## src/rtl/lbm_pkg.sv

```systemverilog
// lbm_pkg: shared types and defaults for the lattice streaming/collision blocks.
//   - dir_e      : distribution direction index, one BRAM per direction
//   - state_e    : frame sequencer states
//   - NUM_DIRS   : number of distribution lanes
//   - DEF_*      : default grid size
package lbm_pkg;

  localparam int NUM_DIRS    = 9;
  localparam int DEF_HPIXELS = 205;
  localparam int DEF_VPIXELS = 154;

  typedef enum logic [3:0] {
    CENTER = 4'd0,
    N      = 4'd1,
    NE     = 4'd2,
    E      = 4'd3,
    SE     = 4'd4,
    S      = 4'd5,
    SW     = 4'd6,
    W      = 4'd7,
    NW     = 4'd8
  } dir_e;

  typedef enum logic [1:0] {
    IDLE,
    SCAN,
    DRAIN
  } state_e;

endpackage

```

## src/rtl/raster_counter.sv

```systemverilog
// raster_counter: row-major (hor, vert) cell counter over an HPIXELS x VPIXELS grid.
// Ports:
//   clk_i   system clock
//   rst_ni  asynchronous active-low reset, counters to (0,0)
//   clr_i   synchronous clear to (0,0), has priority over en_i
//   en_i    advance one cell; hor wraps into vert, the last cell wraps to (0,0)
//   hor_o   current column
//   vert_o  current row
//   last_o  current cell is (HPIXELS-1, VPIXELS-1)
module raster_counter
  import lbm_pkg::*;
#(
  parameter int HPIXELS = DEF_HPIXELS,
  parameter int VPIXELS = DEF_VPIXELS,
  localparam int HOR_SIZE  = $clog2(HPIXELS),
  localparam int VERT_SIZE = $clog2(VPIXELS)
) (
  input  logic                 clk_i,
  input  logic                 rst_ni,
  input  logic                 clr_i,
  input  logic                 en_i,
  output logic [HOR_SIZE-1:0]  hor_o,
  output logic [VERT_SIZE-1:0] vert_o,
  output logic                 last_o
);

  logic [HOR_SIZE-1:0]  hor_q, hor_d;
  logic [VERT_SIZE-1:0] vert_q, vert_d;
  logic                 hor_end;
  logic                 vert_end;

  assign hor_end  = (hor_q == HOR_SIZE'(HPIXELS - 1));
  assign vert_end = (vert_q == VERT_SIZE'(VPIXELS - 1));

  always_comb begin
    hor_d  = hor_q;
    vert_d = vert_q;
    if (clr_i) begin
      hor_d  = '0;
      vert_d = '0;
    end else if (en_i) begin
      if (hor_end) begin
        hor_d  = '0;
        vert_d = vert_end ? '0 : vert_q + 1'b1;
      end else begin
        hor_d = hor_q + 1'b1;
      end
    end
  end

  always_ff @(posedge clk_i or negedge rst_ni) begin
    if (!rst_ni) begin
      hor_q  <= '0;
      vert_q <= '0;
    end else begin
      hor_q  <= hor_d;
      vert_q <= vert_d;
    end
  end

  assign hor_o  = hor_q;
  assign vert_o = vert_q;
  assign last_o = hor_end && vert_end;

endmodule

```

## src/rtl/stream_writeback.sv

```systemverilog
// stream_writeback: frame sequencer and write-side address generator for the
// lattice streaming/collision step. Raster-scans the grid, issues the center
// coordinate on all 9 lanes, and produces the write enable / row-major write
// address aligned to the collided data, into the inactive ping-pong bank.
// Ports:
//   clk_in           system clock
//   rst_in           asynchronous active-low reset
//   start_in         begin one frame (sampled only in IDLE)
//   stall_in         freeze the scan; in-flight cells keep draining
//   busy_out         high in SCAN and DRAIN, low in the done_out cycle
//   done_out         one-cycle pulse at frame completion
//   rd_valid_out     coordinate issued this cycle
//   hor_out/vert_out center coordinate replicated on all 9 lanes
//   rd_bank_out      bank being read
//   wr_en_out        write all 9 BRAMs this cycle
//   wr_addr_out      vert*HPIXELS+hor of the written cell
//   wr_bank_out      bank being written (~rd_bank_out)
//   frame_count_out  completed-frame counter, present only with FRAME_COUNT_EN
// Build option: `define FRAME_COUNT_EN adds frame_count_out.
module stream_writeback
  import lbm_pkg::*;
#(
  parameter int HPIXELS         = DEF_HPIXELS,
  parameter int VPIXELS         = DEF_VPIXELS,
  parameter int READ_LATENCY    = 3,
  parameter int COLLIDE_LATENCY = 4,
  localparam int HOR_SIZE  = $clog2(HPIXELS),
  localparam int VERT_SIZE = $clog2(VPIXELS),
  localparam int BRAM_SIZE = $clog2(HPIXELS * VPIXELS),
  localparam int TOTAL_LAT = READ_LATENCY + COLLIDE_LATENCY
) (
  input  logic                                 clk_in,
  input  logic                                 rst_in,
  input  logic                                 start_in,
  input  logic                                 stall_in,
  output logic                                 busy_out,
  output logic                                 done_out,
  output logic                                 rd_valid_out,
  output logic [NUM_DIRS-1:0][HOR_SIZE-1:0]    hor_out,
  output logic [NUM_DIRS-1:0][VERT_SIZE-1:0]   vert_out,
  output logic                                 rd_bank_out,
  output logic                                 wr_en_out,
  output logic [BRAM_SIZE-1:0]                 wr_addr_out,
  output logic                                 wr_bank_out
`ifdef FRAME_COUNT_EN
  ,
  output logic [15:0]                          frame_count_out
`endif
);

  // The registered address/enable output is the final delay stage, so the
  // tracking shift register is one shorter than TOTAL_LAT.
  localparam int unsigned SR_DEPTH = TOTAL_LAT - 1;
  localparam int unsigned SR_LAST  = SR_DEPTH - 1;

  state_e state_q, state_d;

  logic                 issue;
  logic                 done;
  logic                 cnt_clr;
  logic                 cnt_en;
  logic                 cnt_last;
  logic [HOR_SIZE-1:0]  cnt_hor;
  logic [VERT_SIZE-1:0] cnt_vert;

  logic [SR_DEPTH-1:0]  sr_valid_q;
  logic [HOR_SIZE-1:0]  sr_hor_q  [SR_DEPTH];
  logic [VERT_SIZE-1:0] sr_vert_q [SR_DEPTH];

  logic                 wr_en_q;
  logic [BRAM_SIZE-1:0] wr_addr_q, wr_addr_d;
  logic                 rd_bank_q, rd_bank_d;

  assign issue   = (state_q == SCAN) && !stall_in;
  assign cnt_clr = (state_q == IDLE) && start_in;
  // The counter stays on the last cell after it is issued so hor/vert hold
  // through DRAIN; the next start clears it.
  assign cnt_en  = issue && !cnt_last;

  raster_counter #(
    .HPIXELS (HPIXELS),
    .VPIXELS (VPIXELS)
  ) u_raster (
    .clk_i  (clk_in),
    .rst_ni (rst_in),
    .clr_i  (cnt_clr),
    .en_i   (cnt_en),
    .hor_o  (cnt_hor),
    .vert_o (cnt_vert),
    .last_o (cnt_last)
  );

  always_comb begin
    state_d = state_q;
    done    = 1'b0;
    unique case (state_q)
      IDLE:  if (start_in) state_d = SCAN;
      SCAN:  if (issue && cnt_last) state_d = DRAIN;
      DRAIN: begin
        if (!(|sr_valid_q) && !wr_en_q) begin
          state_d = IDLE;
          done    = 1'b1;
        end
      end
      default: state_d = IDLE;
    endcase
  end

  always_ff @(posedge clk_in or negedge rst_in) begin
    if (!rst_in) state_q <= IDLE;
    else         state_q <= state_d;
  end

  // Tracking pipe shifts every cycle; stall bubbles travel as invalid slots.
  always_ff @(posedge clk_in or negedge rst_in) begin
    if (!rst_in) begin
      sr_valid_q <= '0;
      for (int unsigned i = 0; i < SR_DEPTH; i++) begin
        sr_hor_q[i]  <= '0;
        sr_vert_q[i] <= '0;
      end
    end else begin
      sr_valid_q[0] <= issue;
      sr_hor_q[0]   <= cnt_hor;
      sr_vert_q[0]  <= cnt_vert;
      for (int unsigned i = 1; i < SR_DEPTH; i++) begin
        sr_valid_q[i] <= sr_valid_q[i-1];
        sr_hor_q[i]   <= sr_hor_q[i-1];
        sr_vert_q[i]  <= sr_vert_q[i-1];
      end
    end
  end

  assign wr_addr_d = BRAM_SIZE'(sr_vert_q[SR_LAST]) * BRAM_SIZE'(HPIXELS)
                   + BRAM_SIZE'(sr_hor_q[SR_LAST]);

  always_ff @(posedge clk_in or negedge rst_in) begin
    if (!rst_in) begin
      wr_en_q   <= 1'b0;
      wr_addr_q <= '0;
    end else begin
      wr_en_q   <= sr_valid_q[SR_LAST];
      wr_addr_q <= wr_addr_d;
    end
  end

  assign rd_bank_d = done ? ~rd_bank_q : rd_bank_q;

  always_ff @(posedge clk_in or negedge rst_in) begin
    if (!rst_in) rd_bank_q <= 1'b0;
    else         rd_bank_q <= rd_bank_d;
  end

`ifdef FRAME_COUNT_EN
  logic [15:0] frame_count_q, frame_count_d;

  assign frame_count_d = done ? frame_count_q + 16'd1 : frame_count_q;

  always_ff @(posedge clk_in or negedge rst_in) begin
    if (!rst_in) frame_count_q <= '0;
    else         frame_count_q <= frame_count_d;
  end

  assign frame_count_out = frame_count_q;
`endif

  assign busy_out     = (state_q == SCAN) || ((state_q == DRAIN) && !done);
  assign done_out     = done;
  assign rd_valid_out = issue;
  assign hor_out      = {NUM_DIRS{cnt_hor}};
  assign vert_out     = {NUM_DIRS{cnt_vert}};
  assign rd_bank_out  = rd_bank_q;
  assign wr_bank_out  = ~rd_bank_q;
  assign wr_en_out    = wr_en_q;
  assign wr_addr_out  = wr_addr_q;

endmodule
```

## config.mk

```make
export PLATFORM = ihp-sg13g2
export DESIGN_NAME = stream_writeback
export DESIGN_NICKNAME = d
export VERILOG_FILES = /design/src/rtl/lbm_pkg.sv /design/src/rtl/raster_counter.sv /design/src/rtl/stream_writeback.sv
export SDC_FILE = /design/constraint.sdc
export NUM_CORES = 1
export LEC_CHECK = 0
export BUFFER_PORTS_ARGS = -buffer_cell sg13g2_buf_2
export CORE_UTILIZATION = 40
export DETAILED_ROUTE_END_ITERATION = 16
export PLACE_DENSITY = 0.63
export SYNTH_ARGS = -nofsm -noshare
export SYNTH_HDL_FRONTEND = slang
export SYNTH_SLANG_ARGS = --single-unit
```

## constraint.sdc

```tcl
create_clock -name clk_in -period 2.4 [get_ports clk_in]
set_input_delay 0.36 -clock clk_in [delete_from_list [all_inputs] [get_ports clk_in]]
set_output_delay 0.36 -clock clk_in [all_outputs]
set_load 0.1 [all_outputs]
```

==> results.toml, run 1 <==
[timing]
drv_slew = 0
finalHoldViolCount = 0
rsz0062_at_grt = "false"
period_needed_ps = 2170
post-route-period-util_pct = 90.3
finalSetupTns_ps = 0
setup_violations = 0
relSlewSlack_pct = 85.9
drv_fanout = 1
fin_worst_skew_ps = 8.49
worst_slew_pin_slew_ps = 354
fmax_mhz = 461
setup_slack_ps = 232

[global_routing]
grt_use_total_pct = 5.95
grt_max_degree = 17
antenna_found_initial = 0
grt_pass1_vias = 4457
grt_pass1_wl_um = 29200
overflow = 0

[floorplanning]
io_pins = 169
die-area_um2 = 41600
num_tap_cells = 0
coreArea_um2 = 28000
die_h_um = 204
core.rowCount = 44
die_x_um = 204
initial_core_util_pct = 40.7

[critical_path]
critical_path.most_common_cell = "xor2_1"
worstReg2RegStart = "sr_vert_q[4]"
start_kind = "flop"
endpoint_kind = "flop"
critPathKind = "flop to flop"
cp.depth = 12
critPathMaxFanout = 8
crit_arrival_ps = 2400
startpoint = "sr_vert_q[4]"
crit_family = "compound AO/OA/AOI/OAI gates"
cp_cell_sequence = "nand2_1, xor2_1, mux2_1, a22oi_1, nand4_1, a221oi_1, nor4_2, o21ai_1, buf_1, a21o_1, a21oi_1, xor2_1"
critPathMaxStageDelay_ps = 280
r2r_cells = 12
slowest_stage = "dfrbpq_1"
worstPathRequired_ps = 2630
path_buf_inv = 1

[placed_design]
dp_hpwl_um = 14300
gp_congestion = 0.649
place_area_um2 = 12300
numPortBuffers = 168
post-place-ws_ps = 94.5

[status]
status = "finished, violations left"
violations = "fanout limit"

[worst_hold_path]
min_path_cells = 2
holdCritStartpoint = "stall_in"
hp-class = "input pin to flop"

[drt]
vias = 4311
drt_first_pass_iters = 4
metal3_wirelength_um = 9410
wl_per_cell_um = 23.7
drt-vias-per-instance = 5.44
drc = 0
antenna_left = 0
wl_metal2_um = 8890
routed_wl_um = 18800
drt_iter0_markers = 260
wl_metal4_um = 482

[yosys]
netlist_top_cells_area = "dfrbpq_1, buf_1, xnor2_1"
syn_avg_cell_area_um2 = 17.7
synth_ff_type = "dfrbpq_1"
syn_nets = 648
syn_area_um2 = 11400
synth_top_cell_by_area = "dfrbpq_1"
synth-seq-cells = 137
ys_seq_area_share_pct = 58.8
yosys_warnings = 1
synth_top_area_share_pct = 58.8
ys_types = 29
synthCells = 644

[clock_tree]
clk_path_buf_depth = 3
cts_resized = 0
clkLatencyLatePin_ps = 360
cts_max_level = 5
cts_tree = "built"
clkTransAtPathRegs_ps = 30
root_buffer = "buf_8"
numClockSinks = 137
cts_made_buffers = 49

[finish]
nFillCells = 1516
syn_to_final_growth_pct = 21.6
final_core_util_pct = 49.5
n_antenna_cell = 0
fin_area_um2 = 13900
nets = 789
layout-drive-gt1-share_pct = 28.0

[power]
powerDensity_nw_per_um2 = 602
leakage_uw = 0.996
p_total_uw = 8350
ir_worst_vdd_mv = 10.0

[job]
maxCapViolations = 0
[cells in the mapped netlist (all sizes together) (10+ instances only)]
library cell  instances
dfrbpq              137
xnor2                50
nor2b                18
inv                  16
o21ai                38
nand2b               13
xor2                 24
nor3                 15
nand3                10
a21oi                27
nand2                39
buf                 152
nor2                 58
[what timing repair did]
item,in CTS,in global routing
hold buffers,0,0
setup endpoints to repair,0,4
setup buffers,0,9
[cell families (layout without fill, tap and decap cells)]
| group | after synthesis | count (layout) | synth area share [%] |
|---|---|---|---|
| mux | 5 | 5 | 0.795 |
| buf+inv | 168 | 316 | 10.9 |
| compound gates | 80 | 80 | 6.90 |
| simple gates | 180 | 180 | 13.2 |
| xor+xnor | 74 | 74 | 9.41 |
| flops | 137 | 137 | 58.8 |
[path summary, 6_finish.rpt]
| check | end | slack, ps |
|---|---|---|
| worst max register to register | wr_addr_out[13] | 230 |
| min in group asynchronous | state_q[1] | 240 |
| worst max-delay path | wr_addr_out[13] | 230 |
| worst min-delay path | sr_valid_q[0] | 160 |
| worst min register to register | sr_vert_q[0] | 180 |
| max in group asynchronous | wr_addr_out[11] | 1510 |
[worst reg2reg max path, stage by stage, from the launching register on]
cell	delay, ps
dfrbpq_1	280
nand2_1	170
xor2_1	200
mux2_1	210
a22oi_1	90
nand4_1	200
a221oi_1	210
nor4_2	100
o21ai_1	150
buf_1	120
a21o_1	130
a21oi_1	80
xor2_1	110
[layer usage]
metal   global-route usage, %  share of wire, %  up-vias
Metal1                      -                 -     2373
Metal2                   13.5                47     1834
Metal3                   10.5                50      100
Metal4                 0.0857               2.6        4
Metal5                      0             0.011        -
[sequential cells by signal (all words and copies together), names as in the netlist]
| register | count |
|---|---|
| sr_hor_q | 48 |
| sr_valid_q | 6 |
| sr_vert_q | 48 |
| u_raster.hor_o | 8 |
| rd_bank_out | 1 |
| u_raster.vert_o | 8 |
| wr_en_out | 1 |
| wr_addr_out | 15 |
| state_q | 2 |
[stage by stage]
step,cells,hold slack (ps)
2_1_floorplan,644,184
3_3_place_gp,725,184
3_5_place_dp,725,184
4_1_cts,783,148
5_1_grt,792,153
6_report,792,164
[report_power, final]
| group | switching, µW | internal, µW |
|---|---|---|
| combinational | 1640 | 311 |
| clock | 793 | 1980 |
| sequential | 93.5 | 3530 |
| total | 2530 | 5820 |
[cell usage in the layout, fill, tap and decap left out, drive strengths merged, types with 10 or more instances in the layout]
master	instances
buf	291
dfrbpq	137
nor2	58
xnor2	50
nand2	39
o21ai	38
a21oi	27
inv	25
xor2	24
nor2b	18
nor3	15
nand2b	13
nand3	10
[cell type report]
cell class | count | area, µm² | share of cell area (%)
clock inverter | 9 | 49.0 | 0.353
timing repair buffer | 242 | 2060 | 14.9
multi-input combinational | 339 | 3460 | 24.9
sequential | 137 | 6710 | 48.4
clock buffer | 49 | 1500 | 10.8
inverter | 16 | 87.1 | 0.628
(Power assumes the default switching activity.)
==> run 2: changes to the inputs <==
==> constraint.sdc (replaced) <==
create_clock -name clk_in -period 2.6 [get_ports clk_in]
set_input_delay 0.39 -clock clk_in [delete_from_list [all_inputs] [get_ports clk_in]]
set_output_delay 0.39 -clock clk_in [all_outputs]
set_load 0.1 [all_outputs]
==> results.toml, run 2 (synthesized netlist as in run 1, its figures left out) <==
[floorplanning]
core.rowCount = 44
die_x_um = 204
num_tap_cells = 0
die_h_um = 204
die-area_um2 = 41600
coreArea_um2 = 28000
io_pins = 169
initial_core_util_pct = 40.7

[timing]
post-route-period-util_pct = 90.3
worst_slew_pin_slew_ps = 460
fin_worst_skew_ps = 12.7
hold_ws_ps = 184
fmax_mhz = 426
finalHoldViolCount = 0
drv_fanout = 1
setup_violations = 0
period_needed_ps = 2350
drv_slew = 0
finalSetupTns_ps = 0
rsz0062_at_grt = "false"
relSlewSlack_pct = 81.7

[drt]
drt_first_pass_iters = 4
drt_iter0_markers = 257
vias = 4308
drc = 0
wl_per_cell_um = 23.9
drt-vias-per-instance = 5.52
antenna_left = 0
routed_wl_um = 18600

[global_routing]
grt_max_degree = 17
grt_pass1_wl_um = 29400
antenna_found_initial = 0
grt_use_total_pct = 6.01
grt_pass1_vias = 4592
overflow = 0

[critical_path]
path_buf_inv = 0
crit_arrival_ps = 2580
cp_cell_sequence = "xnor2_1, xor2_1, mux2_1, a22oi_1, nand4_1, a221oi_1, nor4_2, o21ai_1, a21oi_2, o21ai_1, a221oi_1"
start_kind = "flop"
r2r_cells = 11
crit_family = "compound AO/OA/AOI/OAI gates"
critPathMaxFanout = 7
endpoint_kind = "flop"
critPathMaxStageDelay_ps = 290
cp.depth = 11
critPathKind = "flop to flop"
worstPathRequired_ps = 2830
slowest_stage = "xor2_1"

[finish]
nFillCells = 1539
nets = 777
n_antenna_cell = 0
layout-drive-gt1-share_pct = 28.3
final_cells = 780
final_common_cell = "buf_2"
syn_to_final_growth_pct = 20.8
layout_common_cells = "buf_2, dfrbpq_1, buf_1, nor2_1, xnor2_1"

[clock_tree]
clk_path_buf_depth = 3
root_buffer = "buf_8"
cts_made_buffers = 49
numClockSinks = 137
cts_resized = 0
hold_buffers = 0
clkTransAtPathRegs_ps = 30
cts_max_level = 5
cts_tree = "built"
clkLatencyLatePin_ps = 370
cts_setup_buffers = 0

[worst_hold_path]
min_path_cells = 0
hp-class = "flop to flop"

[power]
leakage_uw = 0.995
ir_worst_vdd_mv = 4.48
p_total_uw = 7700
powerDensity_nw_per_um2 = 559

[placed_design]
dp_hpwl_um = 14200
dp.cells = 722
gp_congestion = 0.649
numPortBuffers = 168

[job]
maxCapViolations = 0

[status]
violations = "fanout limit"
status = "finished, violations left"
-- run 2: cell count changes in the layout (fill, tap and decap cells not counted) --
| cell | before | now |
|---|---|---|
| buf_1 | 72 | 60 |
| nor2_1 | 57 | 58 |
| nor2_2 | 1 | 0 |
-- run 2: final cells by class --
type / instances / area, µm² / area share [%]
clock buffer: 49 / 1500 / 10.9
inverter: 16 / 87.1 / 0.632
sequential: 137 / 6710 / 48.7
clock inverter: 9 / 49.0 / 0.355
timing repair buffer: 230 / 1980 / 14.3
multi-input combinational: 339 / 3460 / 25.1
-- run 2: where the power goes --
group          switching, µW  internal [µW]  total (µW)
clock network            733           1830        2560
registers               86.8           3260        3340
logic                   1510            285        1790
-- run 2: layer usage --
metal | wire [µm] | vias up | global-route usage, %
Metal5 | 0 | - | 0
Metal4 | 520 | 0 | 0.0321
Metal3 | 9270 | 95 | 10.4
Metal2 | 8830 | 1875 | 14.0
Metal1 | - | 2338 | -
-- run 2: path summary, 6_finish.rpt --
path / start / endpoint / slack, ps
hold / removal: sr_vert_q[28] / sr_vert_q[20] / 180
setup / recovery: sr_vert_q[5] / wr_addr_out[14] / 250
max in group asynchronous: rst_in / wr_addr_out[3] / 1570
hold reg to reg: sr_vert_q[28] / sr_vert_q[20] / 180
setup reg to reg: sr_vert_q[5] / wr_addr_out[14] / 250
min in group asynchronous: rst_in / sr_hor_q[47] / 280
-- run 2: per-stage QoR --
step | worst slack (ps) | area (µm²) | utilization [%]
final | 253 | 13800 | 49.2
after global routing | 84.8 | 13800 | 49.2
after CTS | 263 | 13800 | 49.2
after detailed placement | 267 | 12200 | 43.7
after global placement | 347 | 12200 | 43.7
after floorplan | 138 | 11400 | -
==> run 3: changes to the inputs <==
--- a/config.mk
+++ b/config.mk
@@ -8,7 +8,8 @@
 export BUFFER_PORTS_ARGS = -buffer_cell sg13g2_buf_2
 export CORE_UTILIZATION = 40
 export DETAILED_ROUTE_END_ITERATION = 16
-export PLACE_DENSITY = 0.63
+export PLACE_DENSITY = 0.62
 export SYNTH_ARGS = -nofsm -noshare
 export SYNTH_HDL_FRONTEND = slang
+export SYNTH_HIERARCHICAL = 1
 export SYNTH_SLANG_ARGS = --single-unit
==> results.toml, run 3 <==
[status]
status = "finished, violations left"
violations = "fanout limit"

[critical_path]
critPathKind = "flop to flop"
crit_arrival_ps = 2620
worstReg2RegEnd = "wr_addr_out[13]"
critPathMaxFanout = 7
r2r_slack_ps = 220
worstPathRequired_ps = 2830
r2r_cells = 11
worstReg2RegStart = "sr_vert_q[5]"
startpoint = "sr_vert_q[5]"
start_kind = "flop"
endpoint_kind = "flop"

[worst_hold_path]
holdCritStartpoint = "sr_hor_q[12]"
min_to = "sr_hor_q[4]"
hp-class = "flop to flop"
min_path_cells = 0

[timing]
fin_worst_skew_ps = 8.83
relSlewSlack_pct = 82.3
fmax_mhz = 420
post-route-period-util_pct = 91.6
setup_violations = 0
worst_slew_pin_slew_ps = 444
setup_slack_ps = 218
rsz0062_at_grt = "false"
finalHoldViolCount = 0
period_needed_ps = 2380
finalSetupTns_ps = 0
drv_slew = 0
drv_fanout = 1

[drt]
routed_wl_um = 20900
antenna_left = 0
drc = 0
wl_per_cell_um = 25.3
vias = 4842
drt-vias-per-instance = 5.87
drt_first_pass_iters = 5
metal3_wirelength_um = 9290
wl_metal4_um = 948
wl_metal2_um = 10600
drt_iter0_markers = 313

[yosys]
ys_seq_area_share_pct = 55.5
synth_commonest_cells = "buf_1, dfrbpq_1, xnor2_1"
netlist_top_cells_area = "dfrbpq_1, buf_1, xnor2_1"
synth-seq-cells = 137
synth_top_area_share_pct = 55.5
yosys_warnings = 4
synthCells = 682
syn_area_um2 = 12100
synth_top_cell_by_area = "dfrbpq_1"
syn_nets = 686
syn_avg_cell_area_um2 = 17.7
yosysMostFrequentCell = "buf_1"
synth_ff_type = "dfrbpq_1"
ys_types = 33

[finish]
final_common_cell = "buf_2"
nFillCells = 1616
syn_to_final_growth_pct = 19.3
n_antenna_cell = 0
layout-drive-gt1-share_pct = 26.9
nets = 822
layout_common_cells = "buf_2, dfrbpq_1, buf_1, xnor2_1, nand2_1"

[power]
swShare_pct = 33.6
p_sw_uw = 2850
powerDensity_nw_per_um2 = 587
p_int_uw = 5620
ir_worst_vdd_mv = 7.88
pwr-share-comb_pct = 29.0
leakage_uw = 1.06
p_clk_share_pct = 30.3
pwr-share-seq_pct = 40.7
p_total_uw = 8460

[global_routing]
grt_max_degree = 17
grt_pass1_vias = 4893
antenna_found_initial = 0
grt_pass1_wl_um = 32600
overflow = 0
grt_use_total_pct = 6.28

[clock_tree]
cts_made_buffers = 49
hold_buffers = 0
root_buffer = "buf_8"
cts_resized = 0
cts_max_level = 5
cts_setup_buffers = 0
clk_path_buf_depth = 3
clkTransAtPathRegs_ps = 20
cts_tree = "built"
clkLatencyLatePin_ps = 360
numClockSinks = 137

[placed_design]
numPortBuffers = 168
post-place-ws_ps = 264
dp_hpwl_um = 16200
gp_congestion = 0.699

[floorplanning]
initial_core_util_pct = 41.0
io_pins = 169
coreArea_um2 = 29500
die_h_um = 209
num_tap_cells = 0
core.rowCount = 45
die_x_um = 209
die-area_um2 = 43600

[job]
maxCapViolations = 0
run 3: cell count changes after synthesis, moves of 6 or more:
cell	previous run	this run
inv_1	16	22
nor2_1	58	32
mux2_1	5	12
a21o_1	2	13
buf_8	0	7
a221oi_1	7	14
run 3: metal layers:
metal   GRT usage, %  vias up  share of wire [%]
Metal1             -     2543                  -
Metal2          15.8     2131                 51
Metal3          9.89      168                 45
Metal4         0.111        0                4.5
Metal5             0        -                  0
run 3: power groups by stage:
stage | sequential [µW] | clock (µW) | combinational, µW
4_1_cts | 3450 | 2610 | 2460
5_1_grt | 3480 | 2720 | 2540
3_5_place_dp | 3480 | 0 | 2460
3_3_place_gp | 3470 | 0 | 2440
6_report | 3450 | 2560 | 2450
2_1_floorplan | 3830 | 0 | 1740
run 3: kinds of logic after synthesis:
logic type             synth area share [%]
XOR/XNOR                               8.77
AND/OR/NAND/NOR                        13.5
AO/OA/AOI/OAI                          8.73
multiplexers                           1.80
buffers and inverters                  11.7
flip-flops                             55.5
run 3: worst max path at each step:
stage | end | slack (ps) | cells past startpoint
finish | wr_addr_out[13] | 220 | 11
global route | wr_addr_out[13] | 30 | 11
CTS | wr_addr_out[13] | 250 | 11
detailed placement | wr_addr_out[13] | 260 | 11
global placement | wr_addr_out[13] | 370 | 11
floorplan | u_raster/hor_o[5] | 230 | 6
run 3: stage by stage:
stage | hold slack, ps | area (µm²) | util (%) | instances
floorplan | 184 | 12100 | - | 682
global placement | 184 | 12900 | 43.6 | 767
detailed placement | 184 | 12900 | 43.6 | 767
CTS | 171 | 14400 | 48.9 | 825
global route | 158 | 14400 | 48.9 | 825
finish | 184 | 14400 | 48.9 | 825
run 3: final cells by class:
class                   count  area [µm²]  area share [%]
inverters                  23         127           0.881
flip-flops and latches    137        6710            46.6
multi-input cells         365        3960            27.5
clock buffers              49        1500            10.4
repair buffers            242        2060            14.3
clock inverters             9        49.0           0.340
run 3: worst max-delay path, stage by stage, from the launching register on:
cell and delay, ps:
dfrbpq_1 250, xor2_1 240, xnor2_1 230, xnor2_1 220
mux2_1 200, a221oi_1 240, and3_1 190, a221oi_1 110
o21ai_1 200, o21ai_1 160, a21oi_1 110, xnor2_1 100
